==> src/rtl/hans_speicher_pkg.sv <==
// hans_speicher_pkg: shared state/access types and default sizing for the memory arbiter.
package hans_speicher_pkg;
  localparam int STANDARD_ADRESS_BREITE = 24;
  localparam int STANDARD_TIMEOUT = 255;
  typedef enum logic [2:0] {LEERLAUF, INSTR_LESEN, DATEN_LESEN, DATEN_SCHREIBEN, FERTIG} zustand_t;
  typedef enum logic [1:0] {INSTR, LESEN, SCHREIBEN} zugriff_t;
endpackage

==> src/rtl/warte_zaehler.sv <==
// warte_zaehler: clearable wait counter; ende flags the last wait cycle before TIMEOUT expires.
module warte_zaehler #(
  parameter int TIMEOUT = 255
) (
  input  logic Clock,
  input  logic Reset,
  input  logic loeschen,
  input  logic zaehlen,
  output logic ende
);
  localparam int BREITE = TIMEOUT > 1 ? $clog2(TIMEOUT) : 1;
  logic [BREITE-1:0] stand;
  always_ff @(posedge Clock)
    if (Reset || loeschen) stand <= '0;
    else if (zaehlen) stand <= stand + 1'b1;
  assign ende = TIMEOUT != 0 && stand == BREITE'(TIMEOUT - 1);
endmodule

==> src/rtl/speicher_arbiter.sv <==
// speicher_arbiter: merges instruction fetch and data load/store onto one single-port memory bus,
// one access at a time with data-over-instruction priority and a sticky bus timeout flag.
module speicher_arbiter
  import hans_speicher_pkg::*;
#(
  parameter int ADRESS_BREITE = STANDARD_ADRESS_BREITE,
  parameter int TIMEOUT = STANDARD_TIMEOUT
) (
  input  logic                     Clock,
  input  logic                     Reset,
  input  logic [31:0]              InstruktionAdresse,
  input  logic                     LeseInstruktion,
  output logic [31:0]              Instruktion,
  output logic                     InstruktionGeladen,
  input  logic [31:0]              DatenAdresse,
  input  logic [31:0]              DatenRaus,
  input  logic                     LeseDaten,
  input  logic                     SchreibeDaten,
  output logic [31:0]              DatenRein,
  output logic                     DatenGeladen,
  output logic                     DatenGespeichert,
  output logic [ADRESS_BREITE-1:0] SpeicherAdresse,
  output logic [31:0]              SpeicherSchreibDaten,
  output logic                     SpeicherLesen,
  output logic                     SpeicherSchreiben,
  input  logic [31:0]              SpeicherLeseDaten,
  input  logic                     SpeicherBereit,
  output logic                     Busfehler
);
  zustand_t zustand, naechsterZustand;
  zugriff_t art, naechsteArt;
  logic zugriff, zaehlerEnde, abschluss, unusedBits;
  logic [31:0] ergebnis;
  assign unusedBits = ^{InstruktionAdresse[31:ADRESS_BREITE], DatenAdresse[31:ADRESS_BREITE]};
  assign zugriff = zustand == INSTR_LESEN || zustand == DATEN_LESEN || zustand == DATEN_SCHREIBEN;
  assign abschluss = zugriff && (SpeicherBereit || zaehlerEnde);
  // a timed-out read returns zero
  assign ergebnis = SpeicherBereit ? SpeicherLeseDaten : '0;
  warte_zaehler #(.TIMEOUT(TIMEOUT)) zaehler (
    .Clock(Clock),
    .Reset(Reset),
    .loeschen(zustand == LEERLAUF),
    .zaehlen(zugriff && !SpeicherBereit),
    .ende(zaehlerEnde)
  );
  always_comb begin
    naechsteArt = SchreibeDaten ? SCHREIBEN : LeseDaten ? LESEN : INSTR;
    naechsterZustand = zustand;
    if (zustand == LEERLAUF)
      naechsterZustand = SchreibeDaten ? DATEN_SCHREIBEN : LeseDaten ? DATEN_LESEN :
                         LeseInstruktion ? INSTR_LESEN : LEERLAUF;
    else if (zustand == FERTIG) naechsterZustand = LEERLAUF;
    else if (abschluss) naechsterZustand = FERTIG;
  end
  always_ff @(posedge Clock) begin
    if (Reset) begin
      zustand <= LEERLAUF;
      art <= INSTR;
      SpeicherAdresse <= '0;
      SpeicherSchreibDaten <= '0;
      Instruktion <= '0;
      DatenRein <= '0;
      Busfehler <= 1'b0;
    end else begin
      zustand <= naechsterZustand;
      if (zustand == LEERLAUF) begin
        art <= naechsteArt;
        SpeicherAdresse <= (SchreibeDaten || LeseDaten) ? DatenAdresse[ADRESS_BREITE-1:0]
                                                        : InstruktionAdresse[ADRESS_BREITE-1:0];
        if (SchreibeDaten) SpeicherSchreibDaten <= DatenRaus;
      end
      if (abschluss) begin
        if (art == INSTR) Instruktion <= ergebnis;
        if (art == LESEN) DatenRein <= ergebnis;
        if (!SpeicherBereit) Busfehler <= 1'b1;
      end
    end
  end
  assign SpeicherLesen = zustand == INSTR_LESEN || zustand == DATEN_LESEN;
  assign SpeicherSchreiben = zustand == DATEN_SCHREIBEN;
  assign InstruktionGeladen = zustand == FERTIG && art == INSTR;
  assign DatenGeladen = zustand == FERTIG && art == LESEN;
  assign DatenGespeichert = zustand == FERTIG && art == SCHREIBEN;
endmodule

==> config.mk <==
export PLATFORM = asap7
export DESIGN_NAME = speicher_arbiter
export DESIGN_NICKNAME = d
export VERILOG_FILES = /design/src/rtl/hans_speicher_pkg.sv /design/src/rtl/warte_zaehler.sv /design/src/rtl/speicher_arbiter.sv
export SDC_FILE = /design/constraint.sdc
export NUM_CORES = 1
export LEC_CHECK = 0
export BUFFER_PORTS_ARGS = -buffer_cell BUFx2_ASAP7_75t_R
export CORE_MARGIN = 1.5
export CORE_UTILIZATION = 56
export CORNER = BC
export CTS_CLUSTER_SIZE = 10
export DETAILED_ROUTE_END_ITERATION = 8
export PLACE_DENSITY_LB_ADDON = 0.08
export SETUP_SLACK_MARGIN = 15.0
export SYNTH_ARGS = -nofsm -noshare
export SYNTH_HDL_FRONTEND = slang
export SYNTH_SLANG_ARGS = --single-unit
==> constraint.sdc <==
# times in ps, capacitances in fF
create_clock -name Clock -period 340 [get_ports Clock]
set_clock_uncertainty 20 [all_clocks]
set_input_delay 51 -clock Clock [delete_from_list [all_inputs] [get_ports Clock]]
set_output_delay 51 -clock Clock [all_outputs]
set_load 2 [all_outputs]
==> impl_metrics.env, run 1 <==
export IMPL_synth_avg_cell_area_sq_um=0.1254
export IMPL_dp_hpwl_microns=1647
export IMPL_synth_comb_area_leader="compound AO/OA/AOI/OAI gates"
export IMPL_grt_start_max_net_pins=49
export IMPL_cp_required_ps=269
export IMPL_intPower_w=0.001374
export IMPL_ant_nets=0
export IMPL_gr_usage_all_layers_pct=10.21
export IMPL_synth_top_area_share_pct=38.56
export IMPL_ctsRootBufferMaster="BUFx4"
export IMPL_cts_sinks=134
export IMPL_numCtsBuffers=17
export IMPL_wl_m3_microns=1018
export IMPL_ys_warn_count=1
export IMPL_synthAdderAreaFrac_pct=0
export IMPL_overflow=0
export IMPL_outcome="finished clean"
export IMPL_synth_ff_type="DFFHQNx1"
export IMPL_powerDensity_nw_per_um2=14840
export IMPL_critPathMaxFanout=8
export IMPL_min_path_type="in2reg"
export IMPL_syn2layout_area_growth_pct=30.47
export IMPL_clkTransAtPathRegs_ps=13
export IMPL_start_util_pct=57.20
export IMPL_setup_ws_ps=65.80
export IMPL_drt_iter0_drc=208
export IMPL_wirelength_microns=2311
export IMPL_slowest_delay_ps=56
export IMPL_finalNetCount=1259
export IMPL_dieHeight_microns=16.45
export IMPL_maxSlewViolCount=0
export IMPL_peakVddDrop_uv=4930
export IMPL_holdWs_ps=2.345
export IMPL_worst_pin_slew_ps=126.0
export IMPL_drive_gt1_share_pct=54.22
export IMPL_power_leakage_nw=82.06
export IMPL_synth_fp_nets=942
export IMPL_netlist_top_cell_by_area="DFFHQNx1"
export IMPL_netlist_area_sq_um=101.3
export IMPL_via_per_inst=6.360
export IMPL_ctsHoldBuffers=94
export IMPL_crit_type="reg2out"
export IMPL_timing_fmax_ghz=3.647
export IMPL_yosys_top_cells_area="DFFHQNx1, AOI211x1, AND2x2"
export IMPL_nFillCells=939
export IMPL_vias=7861
export IMPL_setup_viol=0
export IMPL_synthTopCellsByCount="DFFHQNx1, INVx1, AND2x2, AOI211x1"
export IMPL_gp_congestion=0.5483
export IMPL_drt_pass1_iter_count=4
export IMPL_clock_path_buffers=2
export IMPL_synth_distinct_cells=23
export IMPL_pre_cts_slack_ps=79.60
export IMPL_synth_xor_xnor_area_share_pct=0.4748
export IMPL_cpMaxStageDelayCell="DFFHQNx1"
export IMPL_maxSlewHeadroom_pct=60.63
export IMPL_yosys_area_share_simple_pct=18.99
export IMPL_wl_m4_microns=337
export IMPL_startpoint_type="flop"
export IMPL_h_tree_depth=4
export IMPL_fp_dieW_microns=16.45
export IMPL_synthCells=808
export IMPL_crit_chain="INVx1, AND2x2, AND3x1, BUFx2"
export IMPL_yosysSeqAreaShare_pct=38.56
export IMPL_maxCapViolCount=0
export IMPL_clk_latency_ps=62
export IMPL_p_sw_w=0.0005877
export IMPL_cts_tree="done"
export IMPL_rsz0062_at_grt="no"
export IMPL_drc=0
export IMPL_power_w=0.001962
export IMPL_die_area_sq_um=270.7
export IMPL_ys_seq_elements=134
export IMPL_async_flop_share_pct=0
export IMPL_final_setup_tns_ps=0
export IMPL_cts_resized_gates=0
export IMPL_port_buffers=243
export IMPL_yosysMostFrequentCell="DFFHQNx1"
export IMPL_finalHoldViolCount=0
export IMPL_clkPwrFrac_pct=35.2
export IMPL_fin_util_pct=74.63
export IMPL_grt_pass1_vias=7470
export IMPL_power_share_switching_pct=29.95
export IMPL_io_pins=260
export IMPL_diodes=0
export IMPL_wl_m2_microns=814
export IMPL_cts_setup_buffers=0
export IMPL_power_frac_comb_pct=28.4
export IMPL_grt_pass1_wl_microns=3570
export IMPL_num_rows=49
export IMPL_wl_per_cell_microns=1.870
export IMPL_critical_path_arrival_ps=203
export IMPL_sequentialPowerShare_pct=36.4
export IMPL_crit_path_end_kind="primary output"
export IMPL_min_period_ps=274.2
export IMPL_synth_compound_area_share_pct=31.23
export IMPL_finalCritPeriodShare_pct=80.65
export IMPL_core_sq_um=177.2
## power groups by stage
| stage | logic [W] | registers [W] | clock network [W] |
|---|---|---|---|
| detailed placement | 0.000530 | 0.000732 | 0 |
| floorplan | 0.000414 | 0.000729 | 0 |
| CTS | 0.000556 | 0.000714 | 0.000695 |
| global placement | 0.000528 | 0.000731 | 0 |
| global route | 0.000585 | 0.000715 | 0.000715 |
| finish | 0.000558 | 0.000713 | 0.000691 |
## cell families (layout without fill, tap and decap cells)
kind of cell | Yosys count | after routing
AND/OR/NAND/NOR | 219 | 219
buffers and inverters | 195 | 525
XOR/XNOR | 3 | 3
flip-flops | 134 | 134
AO/OA/AOI/OAI | 257 | 257
## registers in the layout, indices dropped and copies added, names as in the netlist
register,count
Busfehler,1
Instruktion,32
zaehler.stand,8
SpeicherSchreibDaten,32
DatenRein,32
SpeicherAdresse,24
zustand,3
art,2
## critical path: cells and delay by family, from the launching register on
kind	cells	cell delay (ps)
buf+inv	2	45
flops	1	56
simple gates	2	40
## cells in the final DEF (no fill, tap or decap)
cell / count
AND4x1: 1
AOI21x1: 34
OR4x1: 1
BUFx10: 16
OR5x1: 1
BUFx24: 2
BUFx3: 10
NAND2x2: 1
INVx1: 130
AO21x1: 58
AND3x1: 12
AOI211x1: 64
NAND2x1: 36
XOR2x2: 3
INVx3: 3
INVx6: 6
AO22x1: 2
INVx5: 1
OR4x2: 1
OA211x2: 58
BUFx2: 348
NOR2x1: 36
AO211x2: 1
AND4x2: 1
DFFHQNx1: 134
CKINVDCx6p67: 1
AND2x2: 93
BUFx4: 1
OAI21x1: 5
OA21x2: 35
BUFx12: 1
BUFx6f: 5
OR2x2: 29
OR3x1: 7
CKINVDCx5p33: 1
## worst paths after layout
kind	start	endpoint	slack, ps	cells after the start
hold reg to reg	Busfehler	Busfehler	17	1
hold / removal	DatenAdresse[0]	SpeicherAdresse[0]	2	3
setup reg to reg	zustand[2]	DatenRein[27]	82	5
setup / recovery	zustand[2]	DatenGespeichert	66	4
## routing by layer
metal  global-route usage (%)  up-vias  part of all wire, %
M1                          -     3286                    -
M2                      21.58     3975                   35
M3                      18.54      474                   44
M4                      6.139      126                   15
M5                      4.216        0                  6.1
M6                          0        0                    0
M7                          0        -                    0
## cell type report
class	instances	area (sq um)	share of cell area, %
Sequential cell	134	39.07	29.55
Clock buffer	20	4.476	3.385
Inverter	130	5.686	4.300
Clock inverter	12	1.691	1.279
Timing Repair Buffer	363	26.97	20.40
Multi-Input combinational cell	479	51.47	38.92
Tap cell	98	2.858	2.161
## per-stage QoR
step	cells	cell area, sq um
2_1_floorplan	808	101.3
3_3_place_gp	1099	118.4
3_5_place_dp	1099	118.4
4_1_cts	1225	131.4
5_1_grt	1236	132.2
6_report	1236	132.2
(Power assumes the default switching activity.)
==> run 2, diff against run 1 <==
Settings changed: CORE_UTILIZATION 56 to 47.
Clock period 340 ps to 250 ps, I/O delays scaled along.
==> run 2 against run 1 <==
  * Via count grew 10%
  * Power grew 39%
  * Non-clock buffer count grew 139
  * Die area grew 16%
  * Sequential cell count is the same
  * Clock power grew 29%
  * Final cell count grew 12%
  * Wire length grew 9.9%
  * Clock-buffer cell count shrank 1
  * Sequential share of layout area shrank 2.2 points
  * Critical endpoint is now SpeicherLesen
  * Largest cell class unchanged
==> impl_metrics.env, run 2 (synthesis results as in run 1) <==
export IMPL_top_regs="DatenRein: 32 flops, Instruktion: 32 flops, SpeicherSchreibDaten: 32 flops"
export IMPL_powerDensity_nw_per_um2=18990
export IMPL_critical_path_arrival_ps=177
export IMPL_timing_fmax_ghz=4.257
export IMPL_setup_viol=0
export IMPL_fp_dieW_microns=17.68
export IMPL_wirelength_microns=2540
export IMPL_die_area_sq_um=312.7
export IMPL_drt_pass1_iter_count=4
export IMPL_grt_pass1_vias=8334
export IMPL_maxCapViolCount=0
export IMPL_wl_m4_microns=333
export IMPL_layoutNonFillerInstCount=1383
export IMPL_ctsRootBufferMaster="BUFx4"
export IMPL_wl_m2_microns=968
export IMPL_clkTransAtPathRegs_ps=13
export IMPL_final_common_cell="BUFx2"
export IMPL_wl_per_cell_microns=1.837
export IMPL_crit_path_end_kind="primary output"
export IMPL_multi_input_area_sq_um=51.64
export IMPL_numCtsBuffers=17
export IMPL_port_buffers=243
export IMPL_crit_chain="BUFx3, XOR2x2, AND2x4, BUFx6f"
export IMPL_wl_m3_microns=1123
export IMPL_drt_iter0_drc=117
export IMPL_final_setup_tns_ps=0
export IMPL_clock_path_buffers=2
export IMPL_cp_required_ps=193
export IMPL_min_period_ps=234.9
export IMPL_vias=8662
export IMPL_slowest_delay_ps=48
export IMPL_clk_latency_ps=61
export IMPL_critPathMaxFanout=3
export IMPL_gr_usage_all_layers_pct=9.691
export IMPL_holdWs_ps=3.397
export IMPL_worst_pin_slew_ps=173.7
export IMPL_maxSlewViolCount=0
export IMPL_num_rows=53
export IMPL_startpoint_type="flop"
export IMPL_cpMaxStageDelayCell="DFFHQNx2"
export IMPL_rsz0062_at_grt="yes"
export IMPL_finalCritPeriodShare_pct=93.97
export IMPL_drive_gt1_share_pct=59.51
export IMPL_diodes=0
export IMPL_cts_tree="done"
export IMPL_outcome="finished clean"
export IMPL_grt_pass1_wl_microns=4074
export IMPL_cts_sinks=134
export IMPL_syn2layout_area_growth_pct=41.29
export IMPL_dp_hpwl_microns=1672
export IMPL_overflow=0
export IMPL_nFillCells=1131
export IMPL_maxSlewHeadroom_pct=45.72
export IMPL_ant_nets=0
export IMPL_min_path_type="in2reg"
export IMPL_peakVddDrop_uv=6551
export IMPL_finalNetCount=1398
export IMPL_gp_congestion=0.5485
export IMPL_core_sq_um=209.4
export IMPL_crit_family="flip-flops"
export IMPL_crit_type="reg2out"
export IMPL_layout_common_cells="BUFx2, DFFHQNx1, INVx1"
export IMPL_h_tree_depth=4
export IMPL_power_leakage_nw=89.38
export IMPL_drc=0
export IMPL_seq_area_sq_um=39.12
export IMPL_cp_buffers_inverters=2
export IMPL_dp_cells=1109
export IMPL_via_per_inst=6.263
export IMPL_start_util_pct=48.40
export IMPL_dieHeight_microns=17.68
export IMPL_io_pins=260
export IMPL_finalHoldViolCount=0
export IMPL_grt_start_max_net_pins=62
-- run 2: cell count changes in the layout (fill, tap and decap cells not counted), sizes merged --
cell	change
CKINVDC	+1
BUF	+138
-- run 2: layer usage --
metal | part of all wire, % | vias up | track usage [%]
M4 | 13 | 135 | 5.911
M7 | 0 | - | 0
M2 | 38 | 4472 | 20.89
M3 | 44 | 489 | 17.51
M1 | - | 3564 | -
M6 | 0 | 0 | 0
M5 | 4.5 | 2 | 3.487
-- run 2: area by class of cell --
cell class	count	share of cell area, %
Clock buffer	19	2.820
Clock inverter	13	1.385
Inverter	130	3.981
Multi-Input combinational cell	479	36.07
Sequential cell	134	27.32
Tap cell	106	2.159
Timing Repair Buffer	502	26.27
-- run 2: through the flow --
stage	area [sq um]	util [%]	total power [W]	setup WS, ps
floorplan	101.3	-	0.001554	41.27
global placement	118.9	56.79	0.001722	23.00
detailed placement	118.9	56.79	0.001724	21.22
CTS	142.5	68.05	0.002717	14.92
global route	143.2	68.38	0.002792	9.797
finish	143.2	68.38	0.002719	15.09
-- run 2: path summary, 6_finish.rpt --
| check | cells past startpoint | endpoint | slack, ps | start |
|---|---|---|---|---|
| setup / recovery | 4 | SpeicherLesen | 15 | zustand[0] |
| hold / removal | 4 | Busfehler | 3 | SpeicherBereit |
| setup reg to reg | 6 | DatenRein[28] | 22 | zustand[0] |
| hold reg to reg | 1 | Busfehler | 17 | Busfehler |
-- run 2: what timing repair did --
| action | CTS | global route |
|---|---|---|
| resized for setup | 11 | 3 |
| endpoints found under the hold margin | 124 | 4 |
| setup endpoints to repair | 4 | 9 |
| pin swaps | 2 | 1 |
| setup buffers | 5 | 2 |
| hold buffers | 230 | 5 |
-- run 2: worst reg2reg max path, stage delays in order, from the launching register on --
cell and delay [ps]:
DFFHQNx2 48, AND2x4 20, BUFx3 13, OR4x2 38
BUFx6f 25, OA21x2 39, AOI211x1 10
-- run 2: power breakdown --
group | switching, W | internal, W
registers | 0.0000276 | 0.000941
logic | 0.000407 | 0.000451
clock network | 0.000395 | 0.000498
total | 0.000829 | 0.00189
==> run 3, diff against run 2 <==
Settings changed: CORE_UTILIZATION 47 to 52.
Clock period 250 ps to 230 ps, I/O delays scaled along.
==> run 3 against run 2 <==
  * The flow now finishes with violations (negative setup slack)
  * Largest power group unchanged
  * Setup slack worse by 15 ps
  * Wire length is 7.6% higher
  * Non-clock buffer count increased by 29
  * Largest cell class unchanged
  * Sequential share of layout area down 0.98 points
  * Power increased by 15%
==> impl_metrics.env, run 3 (synthesis results as in run 1) <==
export IMPL_clock_path_buffers=2
export IMPL_maxSlewViolCount=0
export IMPL_diodes=0
export IMPL_grt_util_m2_pct=22.78
export IMPL_ant_nets=0
export IMPL_final_area_sq_um=148.5
export IMPL_cpMaxStageDelayCell="DFFHQNx2"
export IMPL_nFillCells=936
export IMPL_finalHoldViolCount=0
export IMPL_final_common_cell="BUFx2"
export IMPL_worst_pin_slew_ps=137.2
export IMPL_peakVddDrop_uv=7984
export IMPL_clkPwrFrac_pct=32.6
export IMPL_power_frac_comb_pct=33.6
export IMPL_min_path_type="in2reg"
export IMPL_power_w=0.003114
export IMPL_io_pins=260
export IMPL_drt_pass1_iter_count=4
export IMPL_wirelength_microns=2733
export IMPL_path_common_cell="BUFx6f"
export IMPL_clkTransAtPathRegs_ps=12
export IMPL_finalCritPeriodShare_pct=100.1
export IMPL_h_tree_depth=4
export IMPL_drive_gt1_share_pct=60.49
export IMPL_critPathMaxFanout=3
export IMPL_via_per_inst=6.428
export IMPL_num_rows=51
export IMPL_ctsRootBufferMaster="BUFx4"
export IMPL_wl_per_cell_microns=1.941
export IMPL_syn2layout_area_growth_pct=46.50
export IMPL_die_area_sq_um=287.6
export IMPL_crit_path_end_kind="primary output"
export IMPL_finalNetCount=1427
export IMPL_crit_family="flip-flops"
export IMPL_intPower_w=0.002171
export IMPL_multi_input_area_sq_um=52.59
export IMPL_outcome="finished, violations left"
export IMPL_cts_sinks=134
export IMPL_overflow=0
export IMPL_powerDensity_nw_per_um2=20970
export IMPL_timing_fmax_ghz=4.344
export IMPL_gr_usage_all_layers_pct=10.91
export IMPL_critical_path_arrival_ps=176
export IMPL_top_usage_layer="M2"
export IMPL_layout_common_cells="BUFx2, DFFHQNx1, INVx1"
export IMPL_rsz0062_at_grt="yes"
export IMPL_grt_pass1_vias=8556
export IMPL_setup_viol=1
export IMPL_grt_util_m4_pct=5.960
export IMPL_fp_dieW_microns=16.96
export IMPL_power_leakage_nw=96.68
export IMPL_slowest_delay_ps=48
export IMPL_grt_util_m3_pct=21.33
export IMPL_placed_area_sq_um=119.6
export IMPL_vias=9050
export IMPL_dieHeight_microns=16.96
export IMPL_power_share_switching_pct=30.26
export IMPL_min_period_ps=230.2
export IMPL_numCtsBuffers=17
export IMPL_sequentialPowerShare_pct=33.8
export IMPL_failed_checks="negative setup slack"
export IMPL_grt_start_max_net_pins=66
export IMPL_cp_buffers_inverters=2
export IMPL_maxCapViolCount=0
export IMPL_port_buffers=243
export IMPL_gp_congestion=0.5495
export IMPL_core_sq_um=191.8
export IMPL_cp_depth=4
export IMPL_crit_chain="BUFx6f, XOR2x2, AND2x4, BUFx6f"
export IMPL_pre_cts_slack_ps=10.15
export IMPL_crit_type="reg2out"
export IMPL_drc=0
export IMPL_setup_ws_ps=-0.1908
export IMPL_cts_tree="done"
export IMPL_top_regs="DatenRein: 32 flops, Instruktion: 32 flops, SpeicherSchreibDaten: 32 flops"
export IMPL_cp_required_ps=176
export IMPL_fin_util_pct=77.39
export IMPL_startpoint_type="flop"
export IMPL_dp_hpwl_microns=1619
export IMPL_seq_area_sq_um=39.10
export IMPL_p_sw_w=0.0009421
export IMPL_clk_latency_ps=61
export IMPL_start_util_pct=52.83
export IMPL_hold_depth=6
export IMPL_drt_iter0_drc=189
export IMPL_grt_pass1_wl_microns=4082
export IMPL_r2r_worst_path_cells=8
export IMPL_maxSlewHeadroom_pct=57.12
export IMPL_final_setup_tns_ps=-0.1908
-- run 3: worst paths after layout --
kind	start	to	slack [ps]
worst max register to register	zustand[1]	Instruktion[2]	7
worst max-delay path	zustand[0]	SpeicherLesen	-0.2
worst min-delay path	LeseDaten	art[0]	5
worst min register to register	Busfehler	Busfehler	18
-- run 3: what timing repair did --
| item | 4_1_cts | 5_1_grt |
|---|---|---|
| hold buffers | 231 | 9 |
| endpoints found under the hold margin | 129 | 7 |
| pin swaps | 2 | 24 |
| resized for setup | 15 | 56 |
| setup endpoints to repair | 19 | 87 |
| setup buffers | 6 | 8 |
| cloned | 0 | 9 |
-- run 3: final cells by class --
class | count | area share (%)
clock buffer | 20 | 2.936
clock inverter | 12 | 1.159
inverter | 130 | 3.840
multi-input combinational | 479 | 35.42
sequential | 134 | 26.34
tap | 102 | 2.003
timing repair buffer | 531 | 28.30
-- run 3: stage by stage --
step,hold slack [ps],cells
after floorplan,15.34,808
after CTS,-14.91,1382
after global placement,16.40,1113
after detailed placement,17.11,1113
after global routing,2.948,1408
final,4.607,1408
-- run 3: per-layer routing --
metal,vias to the layer above,routed length [microns]
M1,3622,-
M2,4695,975
M3,591,1299
M4,142,329
M5,0,129
M6,0,0
M7,-,0
-- run 3: worst register-to-register path, stage delays in order (launching register included) --
cell and delay [ps]:
DFFHQNx2 46, BUFx6f 17, BUFx6f 13, NAND2x2 11, AND4x2 33, BUFx3 18, BUFx12f 15, AOI21x1 23
AOI211x1 12
-- run 3: power groups by stage --
stage	combinational (W)	sequential (W)	clock (W)
3_5_place_dp	0.000790	0.00108	0
4_1_cts	0.000927	0.00105	0.00102
3_3_place_gp	0.000788	0.00108	0
6_report	0.00105	0.00105	0.00101
2_1_floorplan	0.000612	0.00108	0
5_1_grt	0.00109	0.00106	0.00105
